### src/rtl/pin_array_arb_pkg.sv
// Shared types and defaults for the pin array arbiter.
package pin_array_pkg;

    localparam int NREQ_DEF     = 4;
    localparam int MAX_HOLD_DEF = 16;
    localparam int CNT_W        = 8;

    typedef enum logic [1:0] {
        ST_IDLE,
        ST_OWN,
        ST_GAP
    } state_t;

    // Index width that stays legal for a single requester.
    function automatic int idx_w(input int n);
        return (n > 1) ? $clog2(n) : 1;
    endfunction

endpackage

### src/rtl/pin_array_arb_if.sv
// Requester-side bundle of the pin array arbiter.
interface pin_array_arb_if
    import pin_array_pkg::*;
#(
    parameter int NREQ = NREQ_DEF
);
    localparam int IW = idx_w(NREQ);

    logic [NREQ-1:0] req;
    logic [NREQ-1:0] rel;
    logic [NREQ-1:0] vin;
    logic [NREQ-1:0] gnt;
    logic [IW-1:0]   owner;
    logic            busy;
    logic            vout;

    modport master (
        output req, rel, vin,
        input  gnt, owner, busy, vout
    );

    modport slave (
        input  req, rel, vin,
        output gnt, owner, busy, vout
    );

endinterface

### src/rtl/pin_array_arb_rr_pick.sv
// Combinational round-robin picker: first requester at or after ptr.
module rr_pick
    import pin_array_pkg::*;
#(
    parameter int NREQ = NREQ_DEF,
    parameter int IW   = idx_w(NREQ)
) (
    input  logic [NREQ-1:0] req,
    input  logic [IW-1:0]   ptr,
    output logic [IW-1:0]   winner,
    output logic            valid
);

    always_comb begin
        int unsigned slot;
        slot   = 0;
        winner = '0;
        valid  = 1'b0;
        for (int unsigned k = 0; k < NREQ; k++) begin
            slot = (32'(ptr) + k) % NREQ;
            if (!valid && req[slot]) begin
                valid  = 1'b1;
                winner = IW'(slot);
            end
        end
    end

endmodule

### src/rtl/pin_array_arb.sv
// Round-robin arbiter for one shared output pin with hold limit and a
// one-cycle break-before-make gap between owners.
module pin_array_arb
    import pin_array_pkg::*;
#(
    parameter int NREQ     = NREQ_DEF,
    parameter int MAX_HOLD = MAX_HOLD_DEF
) (
    input  logic           clk,
    input  logic           rst,
    pin_array_arb_if.slave bus
);

    localparam int IW = idx_w(NREQ);

    state_t           state;
    logic [IW-1:0]    ptr;
    logic [IW-1:0]    own_idx;
    logic [CNT_W-1:0] hold;
    logic [NREQ-1:0]  gnt_q;
    logic             busy_q;
    logic             vout_q;

    logic [IW-1:0]    winner;
    logic             win_valid;
    logic             exit_own;
    logic [IW-1:0]    ptr_next;
    logic [NREQ-1:0]  win_onehot;

    rr_pick #(
        .NREQ (NREQ),
        .IW   (IW)
    ) u_pick (
        .req    (bus.req),
        .ptr    (ptr),
        .winner (winner),
        .valid  (win_valid)
    );

    // rel of non-owners never reaches this term, so rel=all-ones is harmless.
    assign exit_own   = bus.rel[own_idx] | ~bus.req[own_idx]
                      | (hold == CNT_W'(MAX_HOLD - 1));
    assign ptr_next   = (own_idx == IW'(NREQ - 1)) ? '0 : own_idx + 1'b1;
    assign win_onehot = NREQ'(1) << winner;

    always_ff @(posedge clk) begin
        if (rst) begin
            state   <= ST_IDLE;
            ptr     <= '0;
            own_idx <= '0;
            hold    <= '0;
            gnt_q   <= '0;
            busy_q  <= 1'b0;
            vout_q  <= 1'b0;
        end else begin
            case (state)
                ST_IDLE: begin
                    vout_q <= 1'b0;
                    if (win_valid) begin
                        state   <= ST_OWN;
                        own_idx <= winner;
                        gnt_q   <= win_onehot;
                        hold    <= '0;
                        busy_q  <= 1'b1;
                    end
                end
                ST_OWN: begin
                    if (exit_own) begin
                        state   <= ST_GAP;
                        ptr     <= ptr_next;
                        own_idx <= '0;
                        gnt_q   <= '0;
                        vout_q  <= 1'b0;
                    end else begin
                        hold   <= hold + 1'b1;
                        vout_q <= bus.vin[own_idx];
                    end
                end
                ST_GAP: begin
                    state  <= ST_IDLE;
                    busy_q <= 1'b0;
                    vout_q <= 1'b0;
                end
                default: begin
                    state   <= ST_IDLE;
                    own_idx <= '0;
                    gnt_q   <= '0;
                    busy_q  <= 1'b0;
                    vout_q  <= 1'b0;
                end
            endcase
        end
    end

    assign bus.gnt   = gnt_q;
    assign bus.owner = own_idx;
    assign bus.busy  = busy_q;
    assign bus.vout  = vout_q;

endmodule

### src/flat_wrapper.sv
// flat-port wrapper written by rule: the top's interface ports become plain ports
module pin_array_arb_flat import pin_array_pkg::*;
#(
    parameter int NREQ     = NREQ_DEF,
    parameter int MAX_HOLD = MAX_HOLD_DEF
)
  (clk, rst, bus_req, bus_rel, bus_vin, bus_gnt, bus_owner, bus_busy, bus_vout);
  pin_array_arb_if #(.NREQ(NREQ)) bus_i ();
  input  logic clk;
  input  logic rst;
  input wire logic [$bits(bus_i.req)-1:0] bus_req;
  input wire logic [$bits(bus_i.rel)-1:0] bus_rel;
  input wire logic [$bits(bus_i.vin)-1:0] bus_vin;
  output wire logic [$bits(bus_i.gnt)-1:0] bus_gnt;
  output wire logic [$bits(bus_i.owner)-1:0] bus_owner;
  output wire logic [$bits(bus_i.busy)-1:0] bus_busy;
  output wire logic [$bits(bus_i.vout)-1:0] bus_vout;
  assign bus_i.req = bus_req;
  assign bus_i.rel = bus_rel;
  assign bus_i.vin = bus_vin;
  assign bus_gnt = bus_i.gnt;
  assign bus_owner = bus_i.owner;
  assign bus_busy = bus_i.busy;
  assign bus_vout = bus_i.vout;
  pin_array_arb #(.NREQ(NREQ), .MAX_HOLD(MAX_HOLD)) u_core (.clk(clk), .rst(rst), .bus(bus_i));
endmodule
### config.mk
export PLATFORM = ihp-sg13g2
export DESIGN_NAME = pin_array_arb_flat
export DESIGN_NICKNAME = d
export VERILOG_FILES = /design/src/rtl/pin_array_arb_pkg.sv /design/src/rtl/pin_array_arb_if.sv /design/src/rtl/pin_array_arb_rr_pick.sv /design/src/rtl/pin_array_arb.sv /design/src/flat_wrapper.sv
export SDC_FILE = /design/constraint.sdc
export NUM_CORES = 1
export LEC_CHECK = 0
export BUFFER_PORTS_ARGS = -buffer_cell sg13g2_buf_2
export CORE_MARGIN = 35
export CORE_UTILIZATION = 46
export DETAILED_ROUTE_END_ITERATION = 8
export PLACE_DENSITY = 0.69
export SLEW_MARGIN = 20
export SYNTH_ARGS = -nofsm -noshare
export SYNTH_HDL_FRONTEND = slang
export SYNTH_SLANG_ARGS = --single-unit
### constraint.sdc
create_clock -name clk -period 1.3 [get_ports clk]
set_clock_uncertainty 0.1 [all_clocks]
set_input_delay 0.325 -clock clk [delete_from_list [all_inputs] [get_ports clk]]
set_output_delay 0.325 -clock clk [all_outputs]
set_load 0.02 [all_outputs]
### ihp-sg13g2_excerpts/config.mk
# Excerpt of ihp-sg13g2/config.mk
# A value set with ?= is a default, which the design's own settings replace.
export DONT_USE_CELLS += \
sg13g2_lgcp_1 \
sg13g2_sighold \
sg13g2_slgcp_1 \
sg13g2_dfrbp_2
export IO_PLACER_V ?= Metal2
export IO_PLACER_H ?= Metal3
export CORE_MARGIN ?= 17.5
export PLACE_DENSITY ?= 0.65
export MIN_ROUTING_LAYER    ?= Metal2
export MAX_ROUTING_LAYER    ?= Metal5
### ihp-sg13g2_excerpts/tech.lef
# Excerpt of ihp-sg13g2/lef/sg13g2_tech.lef
LAYER Metal2
  TYPE ROUTING ;
  DIRECTION VERTICAL ;
  PITCH 0.48 ;
  WIDTH 0.20 ;
END Metal2
LAYER Metal3
  TYPE ROUTING ;
  DIRECTION HORIZONTAL ;
  PITCH 0.42 ;
  WIDTH 0.20 ;
END Metal3
LAYER Metal4
  TYPE ROUTING ;
  DIRECTION VERTICAL ;
  PITCH 0.48 ;
  WIDTH 0.20 ;
END Metal4
LAYER Metal5
  TYPE ROUTING ;
  DIRECTION HORIZONTAL ;
  PITCH 0.42 ;
  WIDTH 0.20 ;
END Metal5
# Excerpt of ihp-sg13g2/lef/sg13g2_stdcell.lef
SITE CoreSite
  CLASS CORE ;
  SIZE 0.48 BY 3.78 ;
END CoreSite
### ihp-sg13g2_excerpts/setRC.tcl
# Excerpt of ihp-sg13g2/setRC.tcl
# kohm/um and pF/um, for estimates until the routed wires are extracted.
set_layer_rc -layer Metal2 -resistance 2.53519E-03 -capacitance 1.69121E-04
set_layer_rc -layer Metal3 -resistance 1.54329E-03 -capacitance 1.82832E-04
set_layer_rc -layer Metal4 -resistance 6.31424E-04 -capacitance 1.66454E-04
set_layer_rc -layer Metal5 -resistance 6.84051E-04 -capacitance 8.57431E-05
set_wire_rc -signal -resistance 2.07259E-03 -capacitance 1.73072E-04
set_wire_rc -clock -resistance 2.48603E-03 -capacitance 1.44812E-04
### ihp-sg13g2_excerpts/cells.lib
/* An excerpt, not the whole library; the values are those that the flow read. Cells: for some kinds
   of gate, the type with the most instances after synthesis of run 1. Some cells of the worst setup
   path after layout of run 1 are included. Delay tables are given for some arcs of that path. Where
   several tables fit an arc's edges, the slowest sets its delay; tables that set no delay on this
   path are left out. Further tables are examples, with their first few index points only. Other
   cells, attributes and tables are omitted. */
/* ihp-sg13g2/lib/sg13g2_stdcell_typ_1p20V_25C.lib */
library (sg13g2_stdcell_typ_1p20V_25C) {
  delay_model : table_lookup;
  capacitive_load_unit (1,pf);
  leakage_power_unit : "1pW";
  time_unit : "1ns";
  voltage_unit : "1V";
  input_threshold_pct_fall : 50;
  input_threshold_pct_rise : 50;
  nom_temperature : 25;
  nom_voltage : 1.2;
  output_threshold_pct_fall : 50;
  output_threshold_pct_rise : 50;
  slew_lower_threshold_pct_fall : 20;
  slew_lower_threshold_pct_rise : 20;
  slew_upper_threshold_pct_fall : 80;
  slew_upper_threshold_pct_rise : 80;
  operating_conditions (sg13g2_stdcell_typ_1p20V_25C) {
    process : 1;
    temperature : 25;
    voltage : 1.2;
  }
  lu_table_template (TIMING_DELAY_7x7ds1) {
    variable_1 : input_net_transition;
    variable_2 : total_output_net_capacitance;
  }
  power_lut_template (passive_POWER_7x1ds1) {
    variable_1 : input_transition_time;
  }
  cell (sg13g2_a21oi_1) {
    area : 9.072;
    cell_leakage_power : 114.477;
    pin (Y) {
      direction : "output";
      function : "!((A1*A2)+B1)";
    }
    pin (A1) {
      direction : "input";
      capacitance : 0.00301392;
      rise_capacitance : 0.00298592;
      fall_capacitance : 0.00304192;
    }
    pin (A2) {
      direction : "input";
      capacitance : 0.00304949;
      rise_capacitance : 0.00309582;
      fall_capacitance : 0.00300316;
    }
    pin (B1) {
      direction : "input";
      capacitance : 0.00287829;
      rise_capacitance : 0.0029488;
      fall_capacitance : 0.00280779;
    }
  }
  cell (sg13g2_a22oi_1) {
    area : 10.8486;
    pin (Y) {
      direction : "output";
      function : "!((A1*A2)+(B1*B2))";
      timing () {
        related_pin : "A2";
        timing_sense : negative_unate;
        timing_type : combinational;
        when : "(A1 * B1)";
        cell_rise (TIMING_DELAY_7x7ds1) {
          index_1 ("0.0186, 0.0966, 0.174, 0.3294, 0.6408, 1.263, 2.5074");
          index_2 ("0.001, 0.0234, 0.039, 0.0648, 0.108, 0.18, 0.3");
          values ( \
            "0.0613914, 0.19217, 0.281642, 0.430346, 0.678371, 1.09188, 1.78201", \
            "0.0914372, 0.225951, 0.315976, 0.46448, 0.713476, 1.12657, 1.81727", \
            "0.110246, 0.254308, 0.345001, 0.493732, 0.742196, 1.15669, 1.84546", \
            "0.135567, 0.304329, 0.400462, 0.552075, 0.801306, 1.21529, 1.90483", \
            "0.166234, 0.383976, 0.495571, 0.660718, 0.918833, 1.33579, 2.02576", \
            "0.19977, 0.497113, 0.636707, 0.833165, 1.12242, 1.56313, 2.26241", \
            "0.24372, 0.647254, 0.836079, 1.09066, 1.4424, 1.95054, 2.70573" \
          );
        }
      }
    }
    pin (A1) {
      direction : "input";
      capacitance : 0.00310361;
      rise_capacitance : 0.00308057;
      fall_capacitance : 0.00312665;
    }
    pin (A2) {
      direction : "input";
      capacitance : 0.00309569;
      rise_capacitance : 0.00314706;
      fall_capacitance : 0.00304433;
    }
    pin (B1) {
      direction : "input";
      capacitance : 0.00303787;
      rise_capacitance : 0.00317505;
      fall_capacitance : 0.0029007;
    }
    pin (B2) {
      direction : "input";
      capacitance : 0.00301539;
      rise_capacitance : 0.00307879;
      fall_capacitance : 0.002952;
    }
  }
  cell (sg13g2_dfrbpq_1) {
    area : 48.9888;
    cell_leakage_power : 510.516;
    pin (Q) {
      direction : "output";
      function : "IQ";
      timing () {
        related_pin : "CLK";
        timing_sense : non_unate;
        timing_type : rising_edge;
        cell_fall (TIMING_DELAY_7x7ds1) {
          index_1 ("0.0186, 0.0966, 0.174, 0.3294, 0.6408, 1.263, 2.5074");
          index_2 ("0.001, 0.0234, 0.039, 0.0648, 0.108, 0.18, 0.3");
          values ( \
            "0.154285, 0.209118, 0.243731, 0.300859, 0.396453, 0.555453, 0.820278", \
            "0.191894, 0.246853, 0.281603, 0.338701, 0.434144, 0.593605, 0.857955", \
            "0.217177, 0.272107, 0.306819, 0.363899, 0.459339, 0.618299, 0.883161", \
            "0.253708, 0.308658, 0.343414, 0.400468, 0.495945, 0.654813, 0.919667", \
            "0.304544, 0.359502, 0.394272, 0.451322, 0.546755, 0.705678, 0.97054", \
            "0.373717, 0.428682, 0.463415, 0.520528, 0.615938, 0.774976, 1.03977", \
            "0.460282, 0.51517, 0.549932, 0.607023, 0.702482, 0.861511, 1.12629" \
          );
        }
      }
    }
    pin (CLK) {
      direction : "input";
      capacitance : 0.00276968;
      rise_capacitance : 0.00296935;
      fall_capacitance : 0.00253673;
      internal_power () {
        rise_power (passive_POWER_7x1ds1) {
          index_1 ("0.0186, 0.0966, 0.174");
          values ( \
            "0.0110468, 0.0106605, 0.0106869" \
          );
        }
      }
    }
    pin (D) {
      direction : "input";
      capacitance : 0.00141962;
      rise_capacitance : 0.00140953;
      fall_capacitance : 0.00142972;
    }
    pin (RESET_B) {
      direction : "input";
      capacitance : 0.00508666;
      rise_capacitance : 0.00509659;
      fall_capacitance : 0.00507838;
    }
    ff (IQ,IQN) {
      clear : "RESET_B'";
      clocked_on : "CLK";
      next_state : "D";
    }
  }
  cell (sg13g2_nor2_1) {
    area : 7.2576;
    cell_leakage_power : 82.9235;
    pin (Y) {
      direction : "output";
      function : "!(A+B)";
    }
    pin (A) {
      direction : "input";
      capacitance : 0.00304068;
      rise_capacitance : 0.00301218;
      fall_capacitance : 0.00306918;
    }
    pin (B) {
      direction : "input";
      capacitance : 0.00291906;
      rise_capacitance : 0.00299277;
      fall_capacitance : 0.00284534;
    }
  }
  cell (sg13g2_nor4_2) {
    area : 21.7728;
    pin (Y) {
      direction : "output";
      function : "!(A+B+C+D)";
      timing () {
        related_pin : "B";
        timing_sense : negative_unate;
        timing_type : combinational;
        cell_rise (TIMING_DELAY_7x7ds1) {
          index_1 ("0.0186, 0.0966, 0.174, 0.3294, 0.6408, 1.263, 2.5074");
          index_2 ("0.001, 0.0468, 0.078, 0.1296, 0.216, 0.36, 0.6");
          values ( \
            "0.106402, 0.381209, 0.565723, 0.870422, 1.38039, 2.23012, 3.64633", \
            "0.131772, 0.407908, 0.592791, 0.898184, 1.40872, 2.25888, 3.6756", \
            "0.148284, 0.429142, 0.614416, 0.91995, 1.43094, 2.28123, 3.69725", \
            "0.171035, 0.469407, 0.655678, 0.961455, 1.47611, 2.32276, 3.73989", \
            "0.198486, 0.541047, 0.735455, 1.04524, 1.55715, 2.40812, 3.82583", \
            "0.229612, 0.652975, 0.869757, 1.19948, 1.724, 2.5772, 3.99471", \
            "0.283305, 0.82364, 1.08197, 1.45514, 2.02385, 2.90841, 4.33699" \
          );
        }
      }
    }
    pin (A) {
      direction : "input";
      capacitance : 0.00575888;
      rise_capacitance : 0.00569235;
      fall_capacitance : 0.0058254;
    }
    pin (B) {
      direction : "input";
      capacitance : 0.00571716;
      rise_capacitance : 0.00569981;
      fall_capacitance : 0.0057345;
    }
    pin (C) {
      direction : "input";
      capacitance : 0.00567206;
      rise_capacitance : 0.00570015;
      fall_capacitance : 0.00564397;
    }
    pin (D) {
      direction : "input";
      capacitance : 0.00553397;
      rise_capacitance : 0.00571868;
      fall_capacitance : 0.00534926;
    }
  }
  cell (sg13g2_xor2_1) {
    area : 14.5152;
    cell_leakage_power : 184.817;
    pin (X) {
      direction : "output";
      function : "(A^B)";
    }
    pin (A) {
      direction : "input";
      capacitance : 0.00574527;
      rise_capacitance : 0.00581365;
      fall_capacitance : 0.00567688;
    }
    pin (B) {
      direction : "input";
      capacitance : 0.00513561;
      rise_capacitance : 0.00521677;
      fall_capacitance : 0.00505445;
    }
  }
}
# The excerpt's cells in the synthesized netlist of run 1

Cells by type:

| library cell                  | count | area of all instances (µm²) |
|---|---|---|
| dfrbpq_1                      | 20    | 979.8 |
| nor2_1                        | 13    | 94.3 |
| a21oi_1                       | 8     | 72.6 |
| xor2_1                        | 7     | 101.6 |
| nor4_2                        | 2     | 43.5 |
| a22oi_1                       | 2     | 21.7 |
| types not in the excerpt (30) | 61    | 696.7 |
| total                         | 113   | 2,010.3 |

# Worst setup path after layout of run 1, arc by arc

Loads are pin plus wire capacitance. Wire resistance can move a delay away from a plain table lookup.

Path type: register to register
Launch clock arrival: 0.1859 ns

Arcs:

| library cell | timing arc | transitions  | wire delay to the input (ns) | slew at the input (ns) | output load (pF) | cell delay (ns) |
|---|---|---|---|---|---|---|
| dfrbpq_1     | CLK to Q   | rise to fall | 0.0000                       | 0.0498                 | 0.0208           | 0.2175 |
| nor4_2       | B to Y     | fall to rise | 0.0003                       | 0.0714                 | 0.0141           | 0.2026 |
| a21oi_2      | A2 to Y    | rise to fall | 0.0002                       | 0.1748                 | 0.0355           | 0.1776 |
| a21o_2       | A2 to X    | fall to fall | 0.0004                       | 0.1330                 | 0.0283           | 0.2152 |
| a22oi_1      | A2 to Y    | fall to rise | 0.0006                       | 0.0688                 | 0.0058           | 0.1092 |
| nor2_1       | B to Y     | rise to fall | 0.0000                       | 0.0904                 | 0.0026           | 0.0469 |

Arrival time: 1.1564 ns
Required time: 1.2845 ns
Path slack: 0.1281 ns

==> out/metrics.csv, run 1 <==
metric;value;unit
timing.critical_path.required;1280;ps
setup_violations;0;
die_area;0.0185;mm²
gr-total-overflow;0;
ctsResizeCount;0;
fp-row-count;16;
holdWs;211;ps
gpl.final_weighted_congestion;0.531;
clkSinkCount;20;
worst_skew_pair.late_latency;200;ps
design.portCount;22;
worst_setup_hold_path_clk_slew;60;ps
avgRoutedWirePerCell;22.8;µm
pins_over_their_fanout_limit;0;
netlist-cell-type-count;36;
criticalPathCategory;reg2reg;
synth_cells;113;
route.antenna.remaining_nets;0;
tritoncts;built;
finish.net_count;185;
yosysSeqAreaShare;48.7;%
hold_path_depth;2;
finalInstanceArea;0.00245;mm²
detail_route.vias_per_cell;5.22;
holdCritPathClass;reg2reg;
ctsHtreeMaxLevel;2;
firstDrtPassIters;4;
grt_pass1_wl;5990;µm
min-delay-start;u_core.bus.gnt[0];
fmax;853;MHz
max_slew.worst_pin.slew;189;ps
remaining_routing_drc_violations;0;
design.core.area;0.00398;mm²
yosys_most_used_dff;sg13g2_dfrbpq_1;
total_power;1.27;mW
reported_max_cap_violation_count;0;
worst_setup_sp;u_core.hold[5];
postSynthRegisterBits;20;
final.min_clock_period;1170;ps
ys_warn_count;1;
crit_path_start_kind;flip-flop;
grt_start_max_net_pins;9;
portBuffers;21;
critical_path.reg2reg.startpoint;u_core.hold[5];
crit_arrival;1160;ps
cts.hold.buffers_added;0;
grt_antenna_before_repair;0;
layout-drive-gt1-share;23.1;%
detailroute.via_count;882;
cts_inserted_buffers;5;
antenna-diode-count;0;
max-vdd-ir-drop;5.13;mV
power-per-cell-area;519;mW/mm²
synth_area_per_cell;17.8;µm²
chipWidth;136;µm
timing.critical_path.fanout_max;8;
setup_repair_after_global_routing_missed_its_margin;no;
die_h;136;µm
clock_path_buffers;2;
globalRouteTotalUtil;3.02;%
placedInstanceArea;0.00241;mm²
max_slew_margin;92.5;%
first_global_vias;953;
tapcell.inserted;0;
cts_setup_buffers;0;
detail_route.wirelength;3850;µm
category_of_the_worst_setup_path_capture_point;flip-flop;
post-route-period-util;90.1;%
synth_top_area_cell;sg13g2_dfrbpq_1;
clock_tree.root_cell;sg13g2_buf_2;
hold_viol_final;0;
detail_route.iter0.violations;36;
leakagePower;104;nW
report.final.slew_viol_count;0;
run_status;complete, no violations;
post_synth_main_area_contributors;sg13g2_dfrbpq_1 (49%), sg13g2_xor2_1 (5.1%), sg13g2_nor2_1 (4.7%);
ff2ff_path_depth;5;
floorplan.initialDensity;50.5;%
syn2layout_area_growth;22.0;%
post-synth-top-area-fraction;48.7;%
post-dp-hpwl;3250;µm
syn_area;0.00201;mm²
-- logic make-up (layout without fill, tap and decap cells) --
kind of cell	Yosys count	after routing	share of synthesized area, %
simple gates	57	57	27.3
flops	20	20	48.7
compound gates	16	16	8.66
xor+xnor	8	8	5.78
buf+inv	7	44	3.61
mux	4	4	5.60
other cells	1	20	0.361
-- registers in the layout, summed over array words and instances, names as in the netlist --
name and flops:
u_core.hold 8, u_core.bus.vout 1, u_core.bus.owner 2, u_core.state 2, u_core.ptr 2, u_core.bus.gnt 4, u_core.bus.busy 1
-- metrics by stage --
stage / instances / TNS (ps) / setup slack (ps) / utilization (%)
4_1_cts: 169 / 0 / 122 / 61.7
5_1_grt: 169 / 0 / 58.3 / 61.7
3_5_place_dp: 164 / -410 / -65.3 / 60.5
3_3_place_gp: 164 / -181 / -39.8 / 60.5
6_report: 169 / 0 / 128 / 61.7
2_1_floorplan: 132 / 0 / 101 / -
-- cells in the final DEF (no fill, tap or decap), drive strengths merged, types with 3 or more instances in the layout --
| cell | count |
|---|---|
| a21oi | 10 |
| and2 | 3 |
| buf | 40 |
| dfrbpq | 20 |
| inv | 4 |
| nand2 | 7 |
| nand2b | 6 |
| nand3 | 3 |
| nand4 | 4 |
| nor2 | 13 |
| nor2b | 9 |
| nor3 | 3 |
| nor4 | 3 |
| tiehi | 20 |
| xor2 | 7 |
-- cell usage after synthesis, types with 2 or more instances --
cell,count
sg13g2_a21oi_1,8
sg13g2_dfrbpq_1,20
sg13g2_nand4_1,4
sg13g2_nand2b_1,5
sg13g2_nor2_1,13
sg13g2_nor2b_1,9
sg13g2_a21oi_2,2
sg13g2_and2_1,2
sg13g2_mux2_1,2
sg13g2_nand3b_1,2
sg13g2_inv_1,3
sg13g2_nand2_1,6
sg13g2_nand3_1,3
sg13g2_nor3_1,3
sg13g2_xor2_1,7
sg13g2_mux4_1,2
sg13g2_a22oi_1,2
sg13g2_nor4_2,2
-- critical path, stage by stage (launching register included) --
cell	delay, ps
sg13g2_dfrbpq_1	220
sg13g2_nor4_2	200
sg13g2_a21oi_2	180
sg13g2_a21o_2	220
sg13g2_a22oi_1	110
sg13g2_nor2_1	50
-- where the power goes --
part | internal, mW | switching [mW]
Sequential | 0.866 | 0.0151
Clock | 0.0765 | 0.126
Combinational | 0.0886 | 0.101
-- final timing paths --
| check | endpoint | slack, ps |
|---|---|---|
| setup / recovery | u_core.bus.gnt[3] | 130 |
| hold / removal | u_core.bus.gnt[0] | 210 |
| setup reg to reg | u_core.bus.gnt[3] | 130 |
| hold reg to reg | u_core.bus.gnt[0] | 210 |
-- layer usage --
metal / vias to the layer above / global-route usage, % / wire length, µm
Metal2: 377 / 6.90 / 2010
Metal1: 501 / - / -
Metal3: 4 / 5.34 / 1810
Metal5: - / 0 / 0
Metal4: 0 / 0 / 37
-- area by class of cell --
cell class              count  area [µm²]
fillers                   223        1520
clock buffers               5        45.4
flip-flops and latches     20         980
tie cells                  20         145
multi-input cells          85         951
repair buffers             35         305
inverters                   4        27.2
Note: power is estimated with default switching activity, not from simulation.
==> inputs of run 2 (changes only) <==
Settings changed: PLACE_DENSITY 0.69 to 0.68, SYNTH_HIERARCHICAL set to 1.
==> out/metrics.csv, run 2 <==
metric;value;unit;change
run_status;complete, no violations;;
die_h;140;µm;+3.0%
timing.critical_path.fanout_max;6;;-2
dr_wl_metal4;88;µm;+140%
globalRouteTotalUtil;3.51;%;+0.49 points
cts.hold.buffers_added;0;;unchanged
synth_top_area_cell;sg13g2_dfrbpq_1;;
ys_warn_count;5;;+4
layout-drive-gt1-share;17.6;%;-5.5 points
fmax;803;MHz;-5.9%
post_synth_main_area_contributors;sg13g2_dfrbpq_1 (43%), sg13g2_a21oi_1 (7.6%), sg13g2_mux2_1 (6.4%);;
max_slew_margin;86.5;%;-6.0 points
holdCritPathClass;in2reg;;
firstDrtPassIters;4;;unchanged
r2r_slack;50;ps;-70 ps
min_delay_worst_endpoint;u_core/bus.owner[1];;
detailroute.via_count;1231;;+40%
crit_arrival;1200;ps;+40 ps
antenna-diode-count;0;;unchanged
min-delay-start;rst;;
synth_common_cells;sg13g2_dfrbpq_1 (20), sg13g2_a21oi_1 (19), sg13g2_inv_1 (9);;
design.portCount;22;;unchanged
fin_cells;210;;+24%
hold_viol_final;0;;unchanged
reported_max_cap_violation_count;0;;unchanged
holdWs;186;ps;-24.9 ps
finalInstanceArea;0.00284;mm²;+16%
max-vdd-ir-drop;2.16;mV;-58%
remaining_routing_drc_violations;0;;unchanged
filler_cell_count;235;;+5.4%
clkSinkCount;20;;unchanged
synth_area_per_cell;16.1;µm²;-9.7%
post-dp-hpwl;4200;µm;+29%
detail_route.vias_per_cell;5.86;;+12%
first_global_vias;1242;;+30%
floorplan.initialDensity;50.3;%;-0.23 points
clock_path_buffers;2;;unchanged
postSynthRegisterBits;20;;unchanged
gpl.final_weighted_congestion;0.520;;-2.1%
hold_path_depth;2;;unchanged
largest_register_ff_count;8;;unchanged
syn2layout_area_growth;25.5;%;
placedInstanceArea;0.00275;mm²;+14%
grt_pass1_wl;7850;µm;+31%
design.core.area;0.00450;mm²;+13%
layout.cells.most_common;sg13g2_buf_2;;
fp-row-count;17;;+1
timing.critical_path.required;1250;ps;-30 ps
max_slew.worst_pin.slew;339;ps;+151 ps
grt_antenna_before_repair;0;;unchanged
cts_inserted_buffers;5;;unchanged
worst_setup_hold_path_clk_slew;40;ps;-20 ps
yosysSeqAreaShare;43.2;%;-5.5 points
finish.net_count;226;;+22%
criticalPathCategory;reg2reg;;
power-per-cell-area;483;mW/mm²;-7.0%
numPlacedInstances;204;;+24%
post-synth-top-area-fraction;43.2;%;-5.5 points
largest_register;u_core/hold;;
yosys_most_used_dff;sg13g2_dfrbpq_1;;
detail_route.wirelength;5060;µm;+31%
fin_setup_tns;0;ps;unchanged
critical_path.reg2reg.startpoint;u_core/ptr[1];;
syn_area;0.00227;mm²;+13%
clock_tree.root_cell;sg13g2_buf_4;;
setup_repair_after_global_routing_missed_its_margin;no;;
reg2reg_to;u_core/bus.gnt[3];;
post-route-period-util;95.8;%;+5.6 points
final.min_clock_period;1250;ps;+73.3 ps
synth_most_common_cell;sg13g2_dfrbpq_1;;
detail_route.iter0.violations;84;;+130%
detailroute.wirelength.metal3;2420;µm;+34%
place_worst_setup_slack;-143;ps;-77.7 ps
finalCoreUtilization;63.2;%;+1.5 points
ff2ff_path_depth;6;;+1
top_layer_used;Metal4;;
worst_skew_pair.late_latency;190;ps;about the same
report.final.slew_viol_count;0;;unchanged
most-common-layout-cells;sg13g2_buf_2 (25), sg13g2_buf_1 (23), sg13g2_tiehi (20);;
tapcell.inserted;0;;unchanged
setup_violations;0;;unchanged
pins_over_their_fanout_limit;0;;unchanged
setup_ws_post_layout;54.9;ps;-73.3 ps
chipWidth;140;µm;+3.0%
ctsHtreeMaxLevel;2;;unchanged
category_of_the_worst_setup_path_capture_point;flip-flop;;
die_area;0.0197;mm²;+6.1%
routedLengthmetal2;2550;µm;+27%
synth_cells;141;;+25%
gr-total-overflow;0;;unchanged
total_power;1.37;mW;+7.9%
tritoncts;built;;
route.antenna.remaining_nets;0;;unchanged
avgRoutedWirePerCell;24.1;µm;+5.7%
grt_start_max_net_pins;8;;-1
portBuffers;21;;unchanged
netlist-cell-type-count;29;;-19%
crit_path_start_kind;flip-flop;;
leakagePower;117;nW;+13%
run 2: cell count changes after synthesis, moves of 3 or more:
cell	change
sg13g2_inv_1	+6
sg13g2_a21oi_1	+11
sg13g2_nor2_1	-6
sg13g2_xor2_1	-7
sg13g2_mux2_1	+6
sg13g2_and2_1	+6
sg13g2_and4_1	+4
sg13g2_o21ai_1	+6
sg13g2_nor4_1	+3
sg13g2_nand3_1	+3
run 2: kinds of logic (layout without fill, tap and decap cells):
kind of cell	Yosys count	count (layout)	share of synthesized area, %
compound gates	32	32	13.8
other cells	1	20	0.320
mux	10	10	9.77
buf+inv	13	63	4.48
xor+xnor	1	1	0.641
simple gates	64	64	27.8
flops	20	20	43.2
run 2: worst max path at each step:
stage	to	start	cells past startpoint	slack [ps]
6_report	u_core/bus.gnt[3]	u_core/ptr[1]	6	50
5_1_grt	u_core/hold[1]	bus_req[1]	6	1
4_1_cts	u_core/bus.gnt[3]	u_core/ptr[1]	6	40
3_5_place_dp	u_core/hold[1]	bus_req[0]	6	-140
3_3_place_gp	u_core/hold[1]	bus_req[0]	6	-100
2_1_floorplan	u_core/bus.gnt[1]	bus_req[0]	5	40
run 2: critical path: stages (launching register included):
cell             delay (ps)
sg13g2_dfrbpq_2         210
sg13g2_mux2_1           160
sg13g2_a221oi_1         160
sg13g2_buf_2            140
sg13g2_and4_1           180
sg13g2_o21ai_1           60
sg13g2_a21oi_1           90
run 2: what timing repair did:
item | in CTS | in global routing
setup buffers | 0 | 1
resized for setup | 0 | 2
setup endpoints to repair | 0 | 5
run 2: routing by layer:
layer   vias to the layer above  track usage, %
Metal5                        -               0
Metal4                        0               0
Metal3                       26            6.18
Metal2                      562            8.04
Metal1                      643               -
run 2: cell type report:
class / count / area, µm² / area share [%]
sequential: 20 / 982 / 34.5
inverter: 9 / 49.0 / 1.72
timing repair buffer: 49 / 408 / 14.3
tie: 20 / 145 / 5.10
clock buffer: 5 / 72.6 / 2.55
multi-input combinational: 107 / 1190 / 41.8
run 2: report_power, final:
group          switching (mW)  total [mW]  internal, mW
logic                   0.123       0.219        0.0968
registers              0.0165       0.883         0.867
clock network           0.131       0.272         0.141
==> inputs of run 3 (changes only) <==
Settings changed: CORE_UTILIZATION 46 to 50, PLACE_DENSITY 0.68 to 0.74, SYNTH_HIERARCHICAL 1 to unset.
==> out/metrics.csv, run 3 (synthesis gave the netlist of run 1 again) <==
metric;value;unit;change
run_status;complete, no violations;;
avgRoutedWirePerCell;23.5;µm;-2.4%
chipWidth;133;µm;-4.8%
ctsHtreeMaxLevel;2;;unchanged
worst_skew_pair.late_latency;200;ps;about the same
fin_setup_tns;0;ps;unchanged
report.final.slew_viol_count;0;;unchanged
reg2reg_to;u_core.bus.gnt[1];;
tritoncts;built;;
leakagePower;93.1;nW;-20%
placedInstanceArea;0.00242;mm²;-12%
gr-total-overflow;0;;unchanged
crit_path_start_kind;flip-flop;;
grt_antenna_before_repair;0;;unchanged
grt_pass1_wl;6030;µm;-23%
timing.critical_path.required;1290;ps;+40 ps
tapcell.inserted;0;;unchanged
holdWs;207;ps;+20.2 ps
post-dp-hpwl;3390;µm;-19%
category_of_the_worst_setup_path_capture_point;flip-flop;;
setup_violations;0;;unchanged
globalRouteTotalUtil;3.05;%;-0.47 points
floorplan.initialDensity;52.5;%;+2.1 points
filler_cell_count;220;;-6.4%
layout-drive-gt1-share;21.2;%;+3.6 points
grt_start_max_net_pins;9;;+1
largest_register;u_core.hold;;
max_slew_margin;91.5;%;+5.0 points
clock_tree.root_cell;sg13g2_buf_2;;
finalCoreUtilization;64.3;%;+1.1 points
cts.hold.buffers_added;0;;unchanged
hold_viol_final;0;;unchanged
detail_route.iter0.violations;46;;-45%
ctsResizeCount;0;;unchanged
finalInstanceArea;0.00246;mm²;-13%
timing.critical_path.fanout_max;8;;+2
gpl.final_weighted_congestion;0.499;;-4.1%
reported_max_cap_violation_count;0;;unchanged
critical_path.reg2reg.startpoint;u_core.hold[0];;
pins_over_their_fanout_limit;0;;unchanged
r2r_slack;130;ps;+80 ps
detail_route.vias_per_cell;5.29;;-9.7%
cts_inserted_buffers;5;;unchanged
setup_repair_after_global_routing_missed_its_margin;no;;
fp-row-count;16;;-1
worst_setup_hold_path_clk_slew;70;ps;+30 ps
ff2ff_path_depth;5;;-1
largest_register_ff_count;8;;unchanged
final.min_clock_period;1170;ps;-76.5 ps
design.core.area;0.00383;mm²;-15%
cts_setup_buffers;0;;unchanged
post-route-period-util;89.9;%;-5.9 points
firstDrtPassIters;4;;unchanged
fmax;856;MHz;+6.5%
route.antenna.remaining_nets;0;;unchanged
max_slew.worst_pin.slew;213;ps;-126 ps
die_h;133;µm;-4.8%
finish.net_count;186;;-18%
first_global_vias;940;;-24%
max-vdd-ir-drop;4.31;mV;+100%
clock_path_buffers;2;;unchanged
power-per-cell-area;519;mW/mm²;+7.4%
layout.cells.most_common;sg13g2_buf_2;;
antenna-diode-count;0;;unchanged
syn2layout_area_growth;22.6;%;
criticalPathCategory;reg2reg;;
holdCritPathClass;reg2reg;;
crit_arrival;1160;ps;-40 ps
clkSinkCount;20;;unchanged
design.portCount;22;;unchanged
min-delay-start;u_core.bus.busy;;
detailroute.via_count;900;;-27%
most-common-layout-cells;sg13g2_buf_2 (26), sg13g2_dfrbpq_1 (20), sg13g2_tiehi (20);;
min_delay_worst_endpoint;u_core.bus.busy;;
hold_path_depth;2;;unchanged
detail_route.wirelength;3990;µm;-21%
portBuffers;21;;unchanged
remaining_routing_drc_violations;0;;unchanged
die_area;0.0178;mm²;-9.4%
-- run 3: power by group --
group,internal (mW),switching (mW)
Sequential,0.866,0.0147
Clock,0.0766,0.126
Combinational,0.0915,0.103
Total,1.03,0.244
-- run 3: how the worst max path moves through the flow --
stage / to / slack, ps / depth (start not counted) / start
finish: u_core.bus.gnt[1] / 130 / 5 / u_core.hold[0]
global route: bus_owner[0] / 70 / 2 / u_core.bus.owner[0]
CTS: bus_owner[0] / 120 / 2 / u_core.bus.owner[0]
detailed placement: u_core.ptr[0] / -50 / 7 / bus_req[3]
global placement: u_core.ptr[0] / -40 / 7 / bus_req[2]
floorplan: u_core.ptr[0] / 100 / 5 / u_core.bus.owner[0]
-- run 3: cell type report --
cell class	instances	area (µm²)	area share (%)
tie	20	145	5.89
timing repair buffer	36	316	12.8
clock buffer	5	45.4	1.84
multi-input combinational	85	951	38.6
sequential	20	980	39.8
inverter	4	27.2	1.10
-- run 3: worst max-delay path, cell delays in order (launching register included) --
cell and delay, ps:
sg13g2_dfrbpq_1 230, sg13g2_and4_1 220, sg13g2_a21oi_2 150, sg13g2_a21o_2 220, sg13g2_a22oi_1 100, sg13g2_nor2_1 40
-- run 3: layer usage --
layer   global-route usage [%]  routed length (µm)  vias to the layer above
Metal5                       0                   0                        -
Metal4                       0                  33                        0
Metal3                    4.95                1830                        9
Metal2                    7.50                2130                      387
Metal1                       -                   -                      504
-- run 3: stage by stage --
| step | power (mW) | setup WS [ps] | std cells |
|---|---|---|---|
| 6_report | 1.28 | 131 | 170 |
| 3_5_place_dp | 1.09 | -54.6 | 165 |
| 2_1_floorplan | 1.02 | 101 | 132 |
| 5_1_grt | 1.32 | 72.7 | 170 |
| 3_3_place_gp | 1.08 | -42.9 | 165 |
| 4_1_cts | 1.29 | 116 | 170 |
